## src/rtl/perceptron_seq_ctrl_pkg.sv

```systemverilog
// Shared types and the fixed MAC schedule for the 2-2-3-1 perceptron sequencer.
// Each step entry gives the operand A source, the weight index, the destination and clear-vs-accumulate.
package perceptron_pkg;

  localparam int NUM_W = 13;

  typedef logic [3:0] step_t;

  localparam step_t LAST_STEP = 4'd12;

  typedef enum logic [1:0] {IDLE, RUN, DONE} state_t;

  typedef enum logic [2:0] {
    OPA_X1, OPA_X2, OPA_V11, OPA_V12, OPA_V21, OPA_V22, OPA_V23
  } opa_t;

  typedef enum logic [2:0] {
    DST_V11, DST_V12, DST_V21, DST_V22, DST_V23, DST_Y
  } dst_t;

  typedef struct packed {
    opa_t  opa;
    step_t widx;
    dst_t  dst;
    logic  clr;
  } step_info_t;

  function automatic step_info_t step_info(input step_t s);
    step_info_t r;
    r = '{OPA_X1, 4'd0, DST_V11, 1'b1};
    case (s)
      4'd0:    r = '{OPA_X1,  4'd0,  DST_V11, 1'b1};
      4'd1:    r = '{OPA_X2,  4'd2,  DST_V11, 1'b0};
      4'd2:    r = '{OPA_X1,  4'd1,  DST_V12, 1'b1};
      4'd3:    r = '{OPA_X2,  4'd3,  DST_V12, 1'b0};
      4'd4:    r = '{OPA_V11, 4'd4,  DST_V21, 1'b1};
      4'd5:    r = '{OPA_V12, 4'd5,  DST_V21, 1'b0};
      4'd6:    r = '{OPA_V11, 4'd6,  DST_V22, 1'b1};
      4'd7:    r = '{OPA_V12, 4'd7,  DST_V22, 1'b0};
      4'd8:    r = '{OPA_V11, 4'd8,  DST_V23, 1'b1};
      4'd9:    r = '{OPA_V12, 4'd9,  DST_V23, 1'b0};
      4'd10:   r = '{OPA_V21, 4'd10, DST_Y,   1'b1};
      4'd11:   r = '{OPA_V22, 4'd11, DST_Y,   1'b0};
      4'd12:   r = '{OPA_V23, 4'd12, DST_Y,   1'b0};
      default: r = '{OPA_X1,  4'd0,  DST_V11, 1'b1};
    endcase
    return r;
  endfunction

endpackage

```

## src/rtl/perceptron_seq_ctrl_if.sv

```systemverilog
// Config, input and output handshake bundle for the perceptron sequencer.
interface perceptron_seq_ctrl_if #(
  parameter int DW = 8,
  parameter int AW = 16
);
  logic                 cfg_we;
  logic [3:0]           cfg_addr;
  logic signed [DW-1:0] cfg_wdata;
  logic                 cfg_err;
  logic                 in_valid;
  logic                 in_ready;
  logic signed [DW-1:0] in_x1;
  logic signed [DW-1:0] in_x2;
  logic                 out_valid;
  logic                 out_ready;
  logic signed [AW-1:0] out_y;
  logic                 out_p;

  modport master (
    output cfg_we, cfg_addr, cfg_wdata, in_valid, in_x1, in_x2, out_ready,
    input  cfg_err, in_ready, out_valid, out_y, out_p
  );

  modport slave (
    input  cfg_we, cfg_addr, cfg_wdata, in_valid, in_x1, in_x2, out_ready,
    output cfg_err, in_ready, out_valid, out_y, out_p
  );
endinterface

```

## src/rtl/perceptron_seq_ctrl_mac.sv

```systemverilog
// Registered signed multiply-add: acc <= (clr ? 0 : acc) + a * w, wrapping modulo 2^AW.
module perceptron_mac #(
  parameter int DW = 8,
  parameter int AW = 16
) (
  input  logic                 clk,
  input  logic                 rst,
  input  logic                 i_en,
  input  logic                 i_clr,
  input  logic signed [AW-1:0] i_a,
  input  logic signed [DW-1:0] i_w,
  output logic signed [AW-1:0] o_acc
);

  logic signed [AW-1:0] w_w_ext;
  logic signed [AW-1:0] w_prod;
  logic signed [AW-1:0] r_acc;

  // Only the low AW bits of the product matter since everything wraps at AW.
  assign w_w_ext = {{(AW-DW){i_w[DW-1]}}, i_w};
  assign w_prod  = i_a * w_w_ext;

  always_ff @(posedge clk) begin
    if (rst) begin
      r_acc <= '0;
    end else if (i_en) begin
      r_acc <= i_clr ? w_prod : r_acc + w_prod;
    end
  end

  assign o_acc = r_acc;

endmodule

```

## src/rtl/perceptron_seq_ctrl.sv

```systemverilog
// Time-multiplexed 2-2-3-1 perceptron evaluator on one shared MAC, thirteen steps per input pair.
//   state | meaning
//   IDLE  | ready for an input pair; weight writes allowed
//   RUN   | stepping the MAC schedule 0..12
//   DONE  | result presented, waiting for out_ready
module perceptron_seq_ctrl
  import perceptron_pkg::*;
#(
  parameter int DW = 8,
  parameter int AW = 16
) (
  input  logic               clk,
  input  logic               rst,
  perceptron_seq_ctrl_if.slave bus
);

  state_t               r_state;
  step_t                r_step;
  logic                 r_in_ready;
  logic                 r_out_valid;
  logic                 r_cfg_err;
  logic signed [DW-1:0] r_x1;
  logic signed [DW-1:0] r_x2;
  logic signed [DW-1:0] r_w [NUM_W];
  logic signed [AW-1:0] r_v11, r_v12, r_v21, r_v22, r_v23;

  step_info_t           w_cur;
  step_info_t           w_prev;
  logic signed [AW-1:0] w_opa;
  logic signed [DW-1:0] w_wsel;
  logic signed [AW-1:0] w_acc;
  logic                 w_run;
  logic                 w_cfg_ok;

  assign w_cur    = step_info(r_step);
  assign w_prev   = step_info(r_step - 4'd1);
  assign w_run    = (r_state == RUN);
  assign w_cfg_ok = (r_state == IDLE) && (bus.cfg_addr <= LAST_STEP);
  assign w_wsel   = r_w[w_cur.widx];

  always_comb begin
    w_opa = '0;
    case (w_cur.opa)
      OPA_X1:  w_opa = {{(AW-DW){r_x1[DW-1]}}, r_x1};
      OPA_X2:  w_opa = {{(AW-DW){r_x2[DW-1]}}, r_x2};
      OPA_V11: w_opa = r_v11;
      OPA_V12: w_opa = r_v12;
      OPA_V21: w_opa = r_v21;
      OPA_V22: w_opa = r_v22;
      OPA_V23: w_opa = r_v23;
      default: w_opa = '0;
    endcase
  end

  perceptron_mac #(.DW(DW), .AW(AW)) u_mac (
    .clk   (clk),
    .rst   (rst),
    .i_en  (w_run),
    .i_clr (w_cur.clr),
    .i_a   (w_opa),
    .i_w   (w_wsel),
    .o_acc (w_acc)
  );

  always_ff @(posedge clk) begin
    if (rst) begin
      r_state     <= IDLE;
      r_step      <= '0;
      r_in_ready  <= 1'b1;
      r_out_valid <= 1'b0;
      r_x1        <= '0;
      r_x2        <= '0;
    end else begin
      case (r_state)
        IDLE: begin
          if (bus.in_valid) begin
            r_state    <= RUN;
            r_step     <= '0;
            r_x1       <= bus.in_x1;
            r_x2       <= bus.in_x2;
            r_in_ready <= 1'b0;
          end
        end
        RUN: begin
          if (r_step == LAST_STEP) begin
            r_state     <= DONE;
            r_out_valid <= 1'b1;
          end else begin
            r_step <= r_step + 4'd1;
          end
        end
        DONE: begin
          if (bus.out_ready) begin
            r_state     <= IDLE;
            r_out_valid <= 1'b0;
            r_in_ready  <= 1'b1;
          end
        end
        default: r_state <= IDLE;
      endcase
    end
  end

  // A clearing step means the accumulator still holds the previous step's finished intermediate.
  always_ff @(posedge clk) begin
    if (rst) begin
      r_v11 <= '0;
      r_v12 <= '0;
      r_v21 <= '0;
      r_v22 <= '0;
      r_v23 <= '0;
    end else if (w_run && w_cur.clr && (r_step != 4'd0)) begin
      case (w_prev.dst)
        DST_V11: r_v11 <= w_acc;
        DST_V12: r_v12 <= w_acc;
        DST_V21: r_v21 <= w_acc;
        DST_V22: r_v22 <= w_acc;
        DST_V23: r_v23 <= w_acc;
        default: ;
      endcase
    end
  end

  always_ff @(posedge clk) begin
    if (rst) begin
      for (int i = 0; i < NUM_W; i++) r_w[i] <= '0;
      r_cfg_err <= 1'b0;
    end else begin
      if (bus.cfg_we && w_cfg_ok) r_w[bus.cfg_addr] <= bus.cfg_wdata;
      r_cfg_err <= bus.cfg_we && !w_cfg_ok;
    end
  end

  assign bus.in_ready  = r_in_ready;
  assign bus.out_valid = r_out_valid;
  assign bus.cfg_err   = r_cfg_err;
  assign bus.out_y     = w_acc;
  assign bus.out_p     = !w_acc[AW-1] && (w_acc != '0);

endmodule

```

## src/flat_wrapper.sv

```systemverilog
// flat-port wrapper written by rule: the top's interface ports become plain ports
module perceptron_seq_ctrl_flat import perceptron_pkg::*;
#(
  parameter int DW = 8,
  parameter int AW = 16
)
  (clk, rst, bus_cfg_we, bus_cfg_addr, bus_cfg_wdata, bus_in_valid, bus_in_x1, bus_in_x2, bus_out_ready, bus_cfg_err, bus_in_ready, bus_out_valid, bus_out_y, bus_out_p);
  perceptron_seq_ctrl_if #(.DW(DW), .AW(AW)) bus_i ();
  input  logic clk;
  input  logic rst;
  input wire logic [$bits(bus_i.cfg_we)-1:0] bus_cfg_we;
  input wire logic [$bits(bus_i.cfg_addr)-1:0] bus_cfg_addr;
  input wire logic [$bits(bus_i.cfg_wdata)-1:0] bus_cfg_wdata;
  input wire logic [$bits(bus_i.in_valid)-1:0] bus_in_valid;
  input wire logic [$bits(bus_i.in_x1)-1:0] bus_in_x1;
  input wire logic [$bits(bus_i.in_x2)-1:0] bus_in_x2;
  input wire logic [$bits(bus_i.out_ready)-1:0] bus_out_ready;
  output wire logic [$bits(bus_i.cfg_err)-1:0] bus_cfg_err;
  output wire logic [$bits(bus_i.in_ready)-1:0] bus_in_ready;
  output wire logic [$bits(bus_i.out_valid)-1:0] bus_out_valid;
  output wire logic [$bits(bus_i.out_y)-1:0] bus_out_y;
  output wire logic [$bits(bus_i.out_p)-1:0] bus_out_p;
  assign bus_i.cfg_we = bus_cfg_we;
  assign bus_i.cfg_addr = bus_cfg_addr;
  assign bus_i.cfg_wdata = bus_cfg_wdata;
  assign bus_i.in_valid = bus_in_valid;
  assign bus_i.in_x1 = bus_in_x1;
  assign bus_i.in_x2 = bus_in_x2;
  assign bus_i.out_ready = bus_out_ready;
  assign bus_cfg_err = bus_i.cfg_err;
  assign bus_in_ready = bus_i.in_ready;
  assign bus_out_valid = bus_i.out_valid;
  assign bus_out_y = bus_i.out_y;
  assign bus_out_p = bus_i.out_p;
  perceptron_seq_ctrl #(.DW(DW), .AW(AW)) u_core (.clk(clk), .rst(rst), .bus(bus_i));
endmodule
```

## config.mk

```make
export PLATFORM = ihp-sg13g2
export DESIGN_NAME = perceptron_seq_ctrl_flat
export DESIGN_NICKNAME = d
export VERILOG_FILES = /design/src/rtl/perceptron_seq_ctrl_pkg.sv /design/src/rtl/perceptron_seq_ctrl_if.sv /design/src/rtl/perceptron_seq_ctrl_mac.sv /design/src/rtl/perceptron_seq_ctrl.sv /design/src/flat_wrapper.sv
export SDC_FILE = /design/constraint.sdc
export NUM_CORES = 1
export LEC_CHECK = 0
export BUFFER_PORTS_ARGS = -buffer_cell sg13g2_buf_4
export CAP_MARGIN = 20
export CORE_ASPECT_RATIO = 1.4
export CORE_MARGIN = 18
export CORE_UTILIZATION = 55
export CTS_BUF_LIST = sg13g2_buf_2
export DETAILED_ROUTE_END_ITERATION = 12
export PLACE_DENSITY_LB_ADDON = 0.15
export SLEW_MARGIN = 20
export SYNTH_ARGS = -nofsm -noshare
export SYNTH_HDL_FRONTEND = slang
export SYNTH_HIERARCHICAL = 1
export SYNTH_SLANG_ARGS = --single-unit
export TNS_END_PERCENT = 5
```

## constraint.sdc

```tcl
create_clock -name clk -period 7.5 [get_ports clk]
set_input_delay 0.75 -clock clk [delete_from_list [all_inputs] [get_ports clk]]
set_output_delay 0.75 -clock clk [all_outputs]
set_load 0.005 [all_outputs]
```

## ihp-sg13g2_excerpts/config.mk

```make
# Excerpt of ihp-sg13g2/config.mk
# A value set with ?= is a default, which the design's own settings replace.
export DONT_USE_CELLS += \
sg13g2_lgcp_1 \
sg13g2_sighold \
sg13g2_slgcp_1 \
sg13g2_dfrbp_2
export IO_PLACER_V ?= Metal2
export IO_PLACER_H ?= Metal3
export CORE_MARGIN ?= 17.5
export PLACE_DENSITY ?= 0.65
export MIN_ROUTING_LAYER    ?= Metal2
export MAX_ROUTING_LAYER    ?= Metal5
```

## ihp-sg13g2_excerpts/tech.lef

```lef
# Excerpt of ihp-sg13g2/lef/sg13g2_tech.lef
LAYER Metal2
  TYPE ROUTING ;
  DIRECTION VERTICAL ;
  PITCH 0.48 ;
  WIDTH 0.20 ;
END Metal2
LAYER Metal3
  TYPE ROUTING ;
  DIRECTION HORIZONTAL ;
  PITCH 0.42 ;
  WIDTH 0.20 ;
END Metal3
LAYER Metal4
  TYPE ROUTING ;
  DIRECTION VERTICAL ;
  PITCH 0.48 ;
  WIDTH 0.20 ;
END Metal4
LAYER Metal5
  TYPE ROUTING ;
  DIRECTION HORIZONTAL ;
  PITCH 0.42 ;
  WIDTH 0.20 ;
END Metal5
# Excerpt of ihp-sg13g2/lef/sg13g2_stdcell.lef
SITE CoreSite
  CLASS CORE ;
  SIZE 0.48 BY 3.78 ;
END CoreSite
```

## ihp-sg13g2_excerpts/setRC.tcl

```tcl
# Excerpt of ihp-sg13g2/setRC.tcl
# Resistance in kohm and capacitance in pF, per um of wire. Final timing uses extracted values instead.
set_layer_rc -layer Metal2 -resistance 2.53519E-03 -capacitance 1.69121E-04
set_layer_rc -layer Metal3 -resistance 1.54329E-03 -capacitance 1.82832E-04
set_layer_rc -layer Metal4 -resistance 6.31424E-04 -capacitance 1.66454E-04
set_layer_rc -layer Metal5 -resistance 6.84051E-04 -capacitance 8.57431E-05
set_wire_rc -signal -resistance 2.07259E-03 -capacitance 1.73072E-04
set_wire_rc -clock -resistance 2.48603E-03 -capacitance 1.44812E-04
```

## ihp-sg13g2_excerpts/cells.lib

```liberty
/* Parts of the Liberty data used for synthesis and timing (excerpt, values as in the source).
   Cells: for some kinds of gate, the type with the most instances after synthesis. Some cells of
   the worst setup path after synthesis are included. Some of that path's arcs have their delay
   table, with only the index points near the path's slews and loads. Of an arc's conditions, only
   those that set its delay on the path are kept. Other cells, attributes and tables are omitted. */
/* ihp-sg13g2/lib/sg13g2_stdcell_typ_1p20V_25C.lib */
library (sg13g2_stdcell_typ_1p20V_25C) {
  delay_model : table_lookup;
  capacitive_load_unit (1,pf);
  leakage_power_unit : "1pW";
  time_unit : "1ns";
  voltage_unit : "1V";
  nom_temperature : 25;
  nom_voltage : 1.2;
  operating_conditions (sg13g2_stdcell_typ_1p20V_25C) {
    process : 1;
    temperature : 25;
    voltage : 1.2;
  }
  lu_table_template (TIMING_DELAY_7x7ds1) {
    variable_1 : input_net_transition;
    variable_2 : total_output_net_capacitance;
  }
  cell (sg13g2_a21oi_1) {
    area : 9.072;
    cell_leakage_power : 114.477;
    pin (Y) {
      direction : "output";
      function : "!((A1*A2)+B1)";
    }
    pin (A1) {
      direction : "input";
      capacitance : 0.00301392;
      rise_capacitance : 0.00298592;
      fall_capacitance : 0.00304192;
    }
    pin (A2) {
      direction : "input";
      capacitance : 0.00304949;
      rise_capacitance : 0.00309582;
      fall_capacitance : 0.00300316;
    }
    pin (B1) {
      direction : "input";
      capacitance : 0.00287829;
      rise_capacitance : 0.0029488;
      fall_capacitance : 0.00280779;
    }
  }
  cell (sg13g2_dfrbpq_1) {
    area : 48.9888;
    cell_leakage_power : 510.516;
    pin (Q) {
      direction : "output";
      function : "IQ";
      timing () {
        related_pin : "CLK";
        timing_sense : non_unate;
        timing_type : rising_edge;
        cell_rise (TIMING_DELAY_7x7ds1) {
          index_1 ("0.0186, 0.0966");
          index_2 ("0.001, 0.0234");
          values ( \
            "0.156312, 0.221556", \
            "0.193883, 0.259702" \
          );
        }
      }
    }
    pin (CLK) {
      direction : "input";
      capacitance : 0.00276968;
      rise_capacitance : 0.00296935;
      fall_capacitance : 0.00253673;
    }
    pin (D) {
      direction : "input";
      capacitance : 0.00141962;
      rise_capacitance : 0.00140953;
      fall_capacitance : 0.00142972;
    }
    pin (RESET_B) {
      direction : "input";
      capacitance : 0.00508666;
      rise_capacitance : 0.00509659;
      fall_capacitance : 0.00507838;
    }
    ff (IQ,IQN) {
      clear : "RESET_B'";
      clocked_on : "CLK";
      next_state : "D";
    }
  }
  cell (sg13g2_mux2_1) {
    area : 18.144;
    cell_leakage_power : 246.339;
    pin (X) {
      direction : "output";
      function : "(!S*A0)+(S*A1)";
      timing () {
        related_pin : "S";
        timing_sense : positive_unate;
        timing_type : combinational;
        when : "(!A0 * A1)";
        cell_rise (TIMING_DELAY_7x7ds1) {
          index_1 ("0.174, 0.3294, 0.6408");
          index_2 ("0.001, 0.0234");
          values ( \
            "0.136715, 0.207691", \
            "0.171314, 0.244714", \
            "0.219989, 0.299167" \
          );
        }
      }
    }
    pin (A0) {
      direction : "input";
      capacitance : 0.00278055;
      rise_capacitance : 0.00282301;
      fall_capacitance : 0.00273808;
    }
    pin (A1) {
      direction : "input";
      capacitance : 0.00288461;
      rise_capacitance : 0.0029269;
      fall_capacitance : 0.00284232;
    }
    pin (S) {
      direction : "input";
      capacitance : 0.00505031;
      rise_capacitance : 0.00509659;
      fall_capacitance : 0.00500403;
    }
  }
  cell (sg13g2_nand2_1) {
    area : 7.2576;
    cell_leakage_power : 81.2456;
    pin (Y) {
      direction : "output";
      function : "!(A*B)";
    }
    pin (A) {
      direction : "input";
      capacitance : 0.00288593;
      rise_capacitance : 0.00292764;
      fall_capacitance : 0.00284422;
    }
    pin (B) {
      direction : "input";
      capacitance : 0.00297812;
      rise_capacitance : 0.00309603;
      fall_capacitance : 0.0028602;
    }
  }
  cell (sg13g2_nor2b_2) {
    area : 12.7008;
    pin (Y) {
      direction : "output";
      function : "!(A+!B_N)";
      timing () {
        related_pin : "B_N";
        timing_sense : positive_unate;
        timing_type : combinational;
        cell_rise (TIMING_DELAY_7x7ds1) {
          index_1 ("0.0966, 0.174");
          index_2 ("0.001, 0.0468");
          values ( \
            "0.116584, 0.252127", \
            "0.14183, 0.278166" \
          );
        }
      }
    }
    pin (A) {
      direction : "input";
      capacitance : 0.00567165;
      rise_capacitance : 0.00582798;
      fall_capacitance : 0.00551533;
    }
    pin (B_N) {
      direction : "input";
      capacitance : 0.00268047;
      rise_capacitance : 0.00272502;
      fall_capacitance : 0.00263592;
    }
  }
  cell (sg13g2_o21ai_1) {
    area : 9.072;
    pin (Y) {
      direction : "output";
      function : "!((A1+A2)*B1)";
      timing () {
        related_pin : "A1";
        timing_sense : negative_unate;
        timing_type : combinational;
        cell_fall (TIMING_DELAY_7x7ds1) {
          index_1 ("0.0966, 0.174, 0.3294, 0.6408");
          index_2 ("0.001, 0.0234");
          values ( \
            "0.0732122, 0.176555", \
            "0.089886, 0.206298", \
            "0.11147, 0.254549", \
            "0.137592, 0.328458" \
          );
        }
      }
    }
    pin (A1) {
      direction : "input";
      capacitance : 0.00337155;
      rise_capacitance : 0.00346418;
      fall_capacitance : 0.00327892;
    }
    pin (A2) {
      direction : "input";
      capacitance : 0.0033406;
      rise_capacitance : 0.00352754;
      fall_capacitance : 0.00315366;
    }
    pin (B1) {
      direction : "input";
      capacitance : 0.00320963;
      rise_capacitance : 0.00329962;
      fall_capacitance : 0.00311964;
    }
  }
  cell (sg13g2_xnor2_1) {
    area : 14.5152;
    pin (Y) {
      direction : "output";
      function : "!(A^B)";
      timing () {
        related_pin : "B";
        timing_sense : positive_unate;
        timing_type : combinational;
        when : "A";
        cell_fall (TIMING_DELAY_7x7ds1) {
          index_1 ("0.0186, 0.0966, 0.174, 0.3294");
          index_2 ("0.001, 0.0234, 0.039");
          values ( \
            "0.0719399, 0.16319, 0.226812", \
            "0.103958, 0.197621, 0.261463", \
            "0.124748, 0.219568, 0.283388", \
            "0.154555, 0.252014, 0.315671" \
          );
        }
      }
    }
    pin (A) {
      direction : "input";
      capacitance : 0.00562179;
      rise_capacitance : 0.00565498;
      fall_capacitance : 0.0055886;
    }
    pin (B) {
      direction : "input";
      capacitance : 0.00508831;
      rise_capacitance : 0.00510961;
      fall_capacitance : 0.00506701;
    }
  }
}
```

== Use of the excerpt's cells after synthesis ==
{| class="wikitable"
|+ Instances and area
! library cell !! count !! area of all instances (µm²)
|-
| nand2_1 || 325 || 2,358.7
|-
| dfrbpq_1 || 233 || 11,414.4
|-
| a21oi_1 || 170 || 1,542.2
|-
| mux2_1 || 163 || 2,957.5
|-
| o21ai_1 || 150 || 1,360.8
|-
| xnor2_1 || 99 || 1,437.0
|-
| nor2b_2 || 2 || 25.4
|-
| other types (37) || 925 || 9,668.2
|-
| total || 2,067 || 30,764.2
|}

== Cell delays on the worst setup path before layout ==
Ideal clock, no wire load.

* Path kind: register -> register
* Clock arrival at the launching flip-flop: 0.0000 ns

{| class="wikitable"
|+ Arc by arc
! library cell !! pins !! edges !! slew at the input (ns) !! load (pF) !! arc delay (ns)
|-
| dfrbpq_1 || CLK to Q || rise to rise || 0.0000 || 0.0027 || 0.1522
|-
| buf_2 || A to X || rise to rise || 0.0235 || 0.0182 || 0.0848
|-
| buf_1 || A to X || rise to rise || 0.0485 || 0.0665 || 0.2487
|-
| mux2_1 || S to X || rise to rise || 0.2778 || 0.0032 || 0.1669
|-
| a22oi_1 || B1 to Y || rise to fall || 0.0341 || 0.0032 || 0.0536
|-
| o21ai_1 || A2 to Y || fall to rise || 0.0687 || 0.0176 || 0.1971
|-
| buf_8 || A to X || rise to rise || 0.2105 || 0.0310 || 0.1390
|-
| nand4_1 || D to Y || rise to fall || 0.0375 || 0.0136 || 0.1897
|-
| xnor2_1 || B to Y || fall to fall || 0.1842 || 0.0051 || 0.1440
|-
| xnor2_1 || B to Y || fall to fall || 0.0669 || 0.0051 || 0.1086
|-
| xnor2_1 || B to Y || fall to rise || 0.0619 || 0.0088 || 0.1107
|-
| xor2_1 || A to X || rise to rise || 0.1099 || 0.0203 || 0.2274
|-
| [5 not listed] || - || - || - || - || -
|-
| o21ai_1 || A1 to Y || fall to rise || 0.0799 || 0.0088 || 0.1451
|-
| nand3_1 || A to Y || rise to fall || 0.1372 || 0.0088 || 0.1332
|-
| a221oi_1 || B1 to Y || fall to rise || 0.1130 || 0.0124 || 0.2305
|-
| o21ai_1 || A1 to Y || rise to fall || 0.2248 || 0.0061 || 0.1256
|-
| o21ai_1 || A1 to Y || fall to rise || 0.0790 || 0.0121 || 0.1681
|-
| nor3_1 || C to Y || rise to fall || 0.1572 || 0.0084 || 0.0867
|-
| o21ai_1 || A2 to Y || fall to rise || 0.0603 || 0.0078 || 0.1232
|-
| nor2b_2 || B_N to Y || rise to rise || 0.1171 || 0.0096 || 0.1487
|-
| a21oi_1 || B1 to Y || rise to fall || 0.0744 || 0.0032 || 0.0445
|-
| o21ai_1 || A2 to Y || fall to rise || 0.0452 || 0.0098 || 0.1316
|-
| mux4_1 || S0 to X || rise to fall || 0.1344 || 0.0059 || 0.2643
|-
| a21oi_2 || A1 to Y || fall to rise || 0.0481 || 0.0014 || 0.0532
|}

* Arrival: 4.1066 ns
* Required time: 7.3771 ns
* Path slack: 3.2704 ns

==> metrics.md <==
| Metric | Value |
|---|---|
| Well Taps | `0` |
| Cell row count | `73` |
| Period minus WS final | `5.900 ns` |
| CTS buffer count | `62` |
| Design area | `33300 µm²` |
| Final period utilization | `0.7866` |
| DP Area | `32540 µm²` |
| Leakage | `1.471 µW` |
| Leading area contributor after synthesis | `dfrbpq_1` |
| DIE AREA | `74510 µm²` |
| CTS max path bufs | `3` |
| Clock Sinks | `233` |
| Share of the synthesized area in the top cell type | `0.3710` |
| Worst setup SP type | `register` |
| Pins over their fanout limit | `0` |
| Ys Warns | `7` |
| Max Cap Violations | `0` |
| Router iterations before antenna repair | `5` |
| Top cells by area, synth | `dfrbpq_1 (37%), mux2_1 (9.6%), nand2_1 (7.7%)` |
| Final ANT Viol Nets | `0` |
| Final clock skew | `0.04833 ns` |
| CTS resizes | `0` |
| CTS clk-pin slew, worst paths | `0.06 ns` |
| Vias in the first global route | `14250` |
| Cell variety after synth | `44` |
| Final Setup Violations | `0` |
| Total negative slack | `0 ns` |
| Average wire per standard cell | `24.93 µm` |
| Grt ovf | `0` |
| Tot Pwr | `2371 µW` |
| Flops & latches, synth | `233` |
| Gr usage total | `0.1058` |
| Utilization after layout | `0.6059` |
| CP endpoint kind | `register` |
| Detailed-route via count | `14660` |
| Clock Latency Late Sink | `0.48 ns` |
| Primary FF master, synth | `dfrbpq_1` |
| Syn Inst Count | `2067` |
| Antenna violations before repair | `1` |
| Setup crit start | `u_core/w_cur[4]$_DFF_P_` |
| First-pass GRT wire length | `94.55 mm` |
| Synth-to-layout area growth | `8.244%` |
| Initial core utilization | `0.5597` |
| Status | `finished, final reports clean` |
| Worst Hold Launch | `u_core/r_v22[13]$_SDFFE_PP0P_` |
| Largest net degree at the start of global routing | `9` |
| HPWL Detailed | `48.08 mm` |
| Ratio of cells with drive above 1 in the final layout | `0.06428` |
| VDD IR-drop max | `0.003489 V` |
| Die width | `235.9 µm` |
| Worst hold-check path type | `reg2reg` |
| Cts hold-fix bufs | `0` |
| Crit path max fanout | `8` |
| Layout fillers | `3022` |
| Routability cong. | `0.4885` |
| Slew HR | `0.7661` |
| Slew Viols, Final | `0` |
| DRC viols | `0` |
| Setup CP Type | `reg2reg` |
| Reg-to-Reg Start | `u_core/w_cur[4]$_DFF_P_` |
| Via-to-Cell Ratio | `6.039` |
| Clock tree from TritonCTS | `done` |
| Setup bufs post-CTS | `0` |
| Pwr Density | `71.19 nW/µm²` |
| Critical-path top delay cell | `a221oi_1` |
| Drt first-iter violations | `1032` |
| Ant diodes | `0` |
| CP max stage delay | `0.37 ns` |
| Core ar. | `54970 µm²` |
| Fmax | `169.5 MHz` |
| RSZ-0062 raised after global routing | `no` |
| DIE HEIGHT | `315.9 µm` |
| Nets@finish | `2431` |
| Root Buffer | `buf_2` |
| Worst path required time | `7.84 ns` |
| Most common cell on crit path | `o21ai_1` |
| IO Pins | `53` |
| Worst-margin pin slew | `0.5866 ns` |
| Sequential area share after synthesis | `0.3710` |
| Netlist Area Pre-Place | `30770 µm²` |
| Most frequent cell after synthesis | `nand2_1` |
| H-tree levels | `3` |
| WL final | `60.51 mm` |
| CP arrival | `6.24 ns` |
| Mean area per synthesized cell | `14.88 µm²` |
| Final Hold Vio Count | `0` |
| I/O Buffers | `52` |
| Post-synth top cells | `nand2_1 (325), dfrbpq_1 (233), a21oi_1 (170)` |
registers in the layout, summed over array words and instances (netlist names):
name                  cells
u_core/r_w              104
u_core/r_v11             16
u_core/r_v12             16
u_core/r_v21             16
u_core/r_v22             16
u_core/r_v23             16
u_core/u_mac/o_acc       16
u_core/r_x1               8
u_core/r_x2               8
u_core/w_cur              8
u_core/r_step             4
u_core/r_state            2
u_core/bus.cfg_err        1
u_core/bus.in_ready       1
u_core/bus.out_valid      1
path summary, 6_finish.rpt:
path	endpoint	slack [ns]	depth (start not counted)
worst max-delay path	u_core/u_mac/o_acc[15]$_SDFFE_PP0P_	1.60	31
worst min-delay path	u_core/r_v22[13]$_SDFFE_PP0P_	0.30	2
worst max register to register	u_core/u_mac/o_acc[15]$_SDFFE_PP0P_	1.60	31
worst min register to register	u_core/r_v22[13]$_SDFFE_PP0P_	0.30	2
metal layers:
metal,global-route usage,wire [µm]
Metal5,0,14
Metal4,0.004525,2720
Metal3,0.1468,23500
Metal2,0.2863,34280
cell usage in the layout, fill, tap and decap left out, types with 5 or more instances in the layout:
cell type,instances
a21o_1,15
a21oi_1,170
a21oi_2,5
a221oi_1,20
a22oi_1,67
and2_1,61
and3_1,6
buf_1,166
buf_2,65
buf_4,52
dfrbpq_1,233
inv_1,62
inv_2,13
mux2_1,163
mux4_1,22
nand2_1,325
nand2b_1,42
nand3_1,38
nand3b_1,11
nand4_1,16
nor2_1,108
nor2b_1,154
nor3_1,22
nor4_1,6
o21ai_1,150
or2_1,27
or3_1,7
tiehi,233
xnor2_1,99
xor2_1,43
worst max-delay path: cells and delay by family, from the launching register on:
kind	cells	cell delay (ns)
AO/OA/AOI/OAI	18	2.90
buffers and inverters	5	1.32
flip-flops	1	0.24
multiplexers	2	0.46
AND/OR/NAND/NOR	6	0.87
final cells by class:
| cell class | instances | area [µm²] | area share |
|---|---|---|---|
| sequential | 233 | 11410 | 0.3427 |
| clock buffer | 65 | 589.7 | 0.01771 |
| tie | 233 | 1691 | 0.05078 |
| multi-input combinational | 1601 | 17200 | 0.5163 |
| timing repair buffer | 218 | 1960 | 0.05884 |
| inverter | 49 | 277.6 | 0.008336 |
| clock inverter | 28 | 176.0 | 0.005285 |
kinds of logic (layout without fill, tap and decap cells):
| family | Yosys count | after routing | synth area share |
|---|---|---|---|
| DFF | 233 | 233 | 0.3710 |
| other | 2 | 233 | 0.0004718 |
| and+or+nand+nor | 845 | 845 | 0.2312 |
| xor gates and xnor gates | 142 | 142 | 0.06700 |
| buffers and inverters | 231 | 360 | 0.06965 |
| muxes | 187 | 187 | 0.1247 |
| AOI/OAI and AO/OA | 427 | 427 | 0.1360 |
report_power, final:
group	internal (µW)	total, µW	switching (µW)
Clock	184	495	310
Sequential	1690	1700	8.42
Combinational	63.6	180	116
stage by stage:
stage	hold WS (ns)	worst slack (ns)	instances
6_report	0.3038	1.600	2427
3_5_place_dp	0.2910	1.673	2334
5_1_grt	0.3173	1.042	2427
2_1_floorplan	0.2728	3.270	2298
4_1_cts	0.3070	1.671	2427
3_3_place_gp	0.2841	1.875	2334
Note: power is estimated with default switching activity, not from simulation.
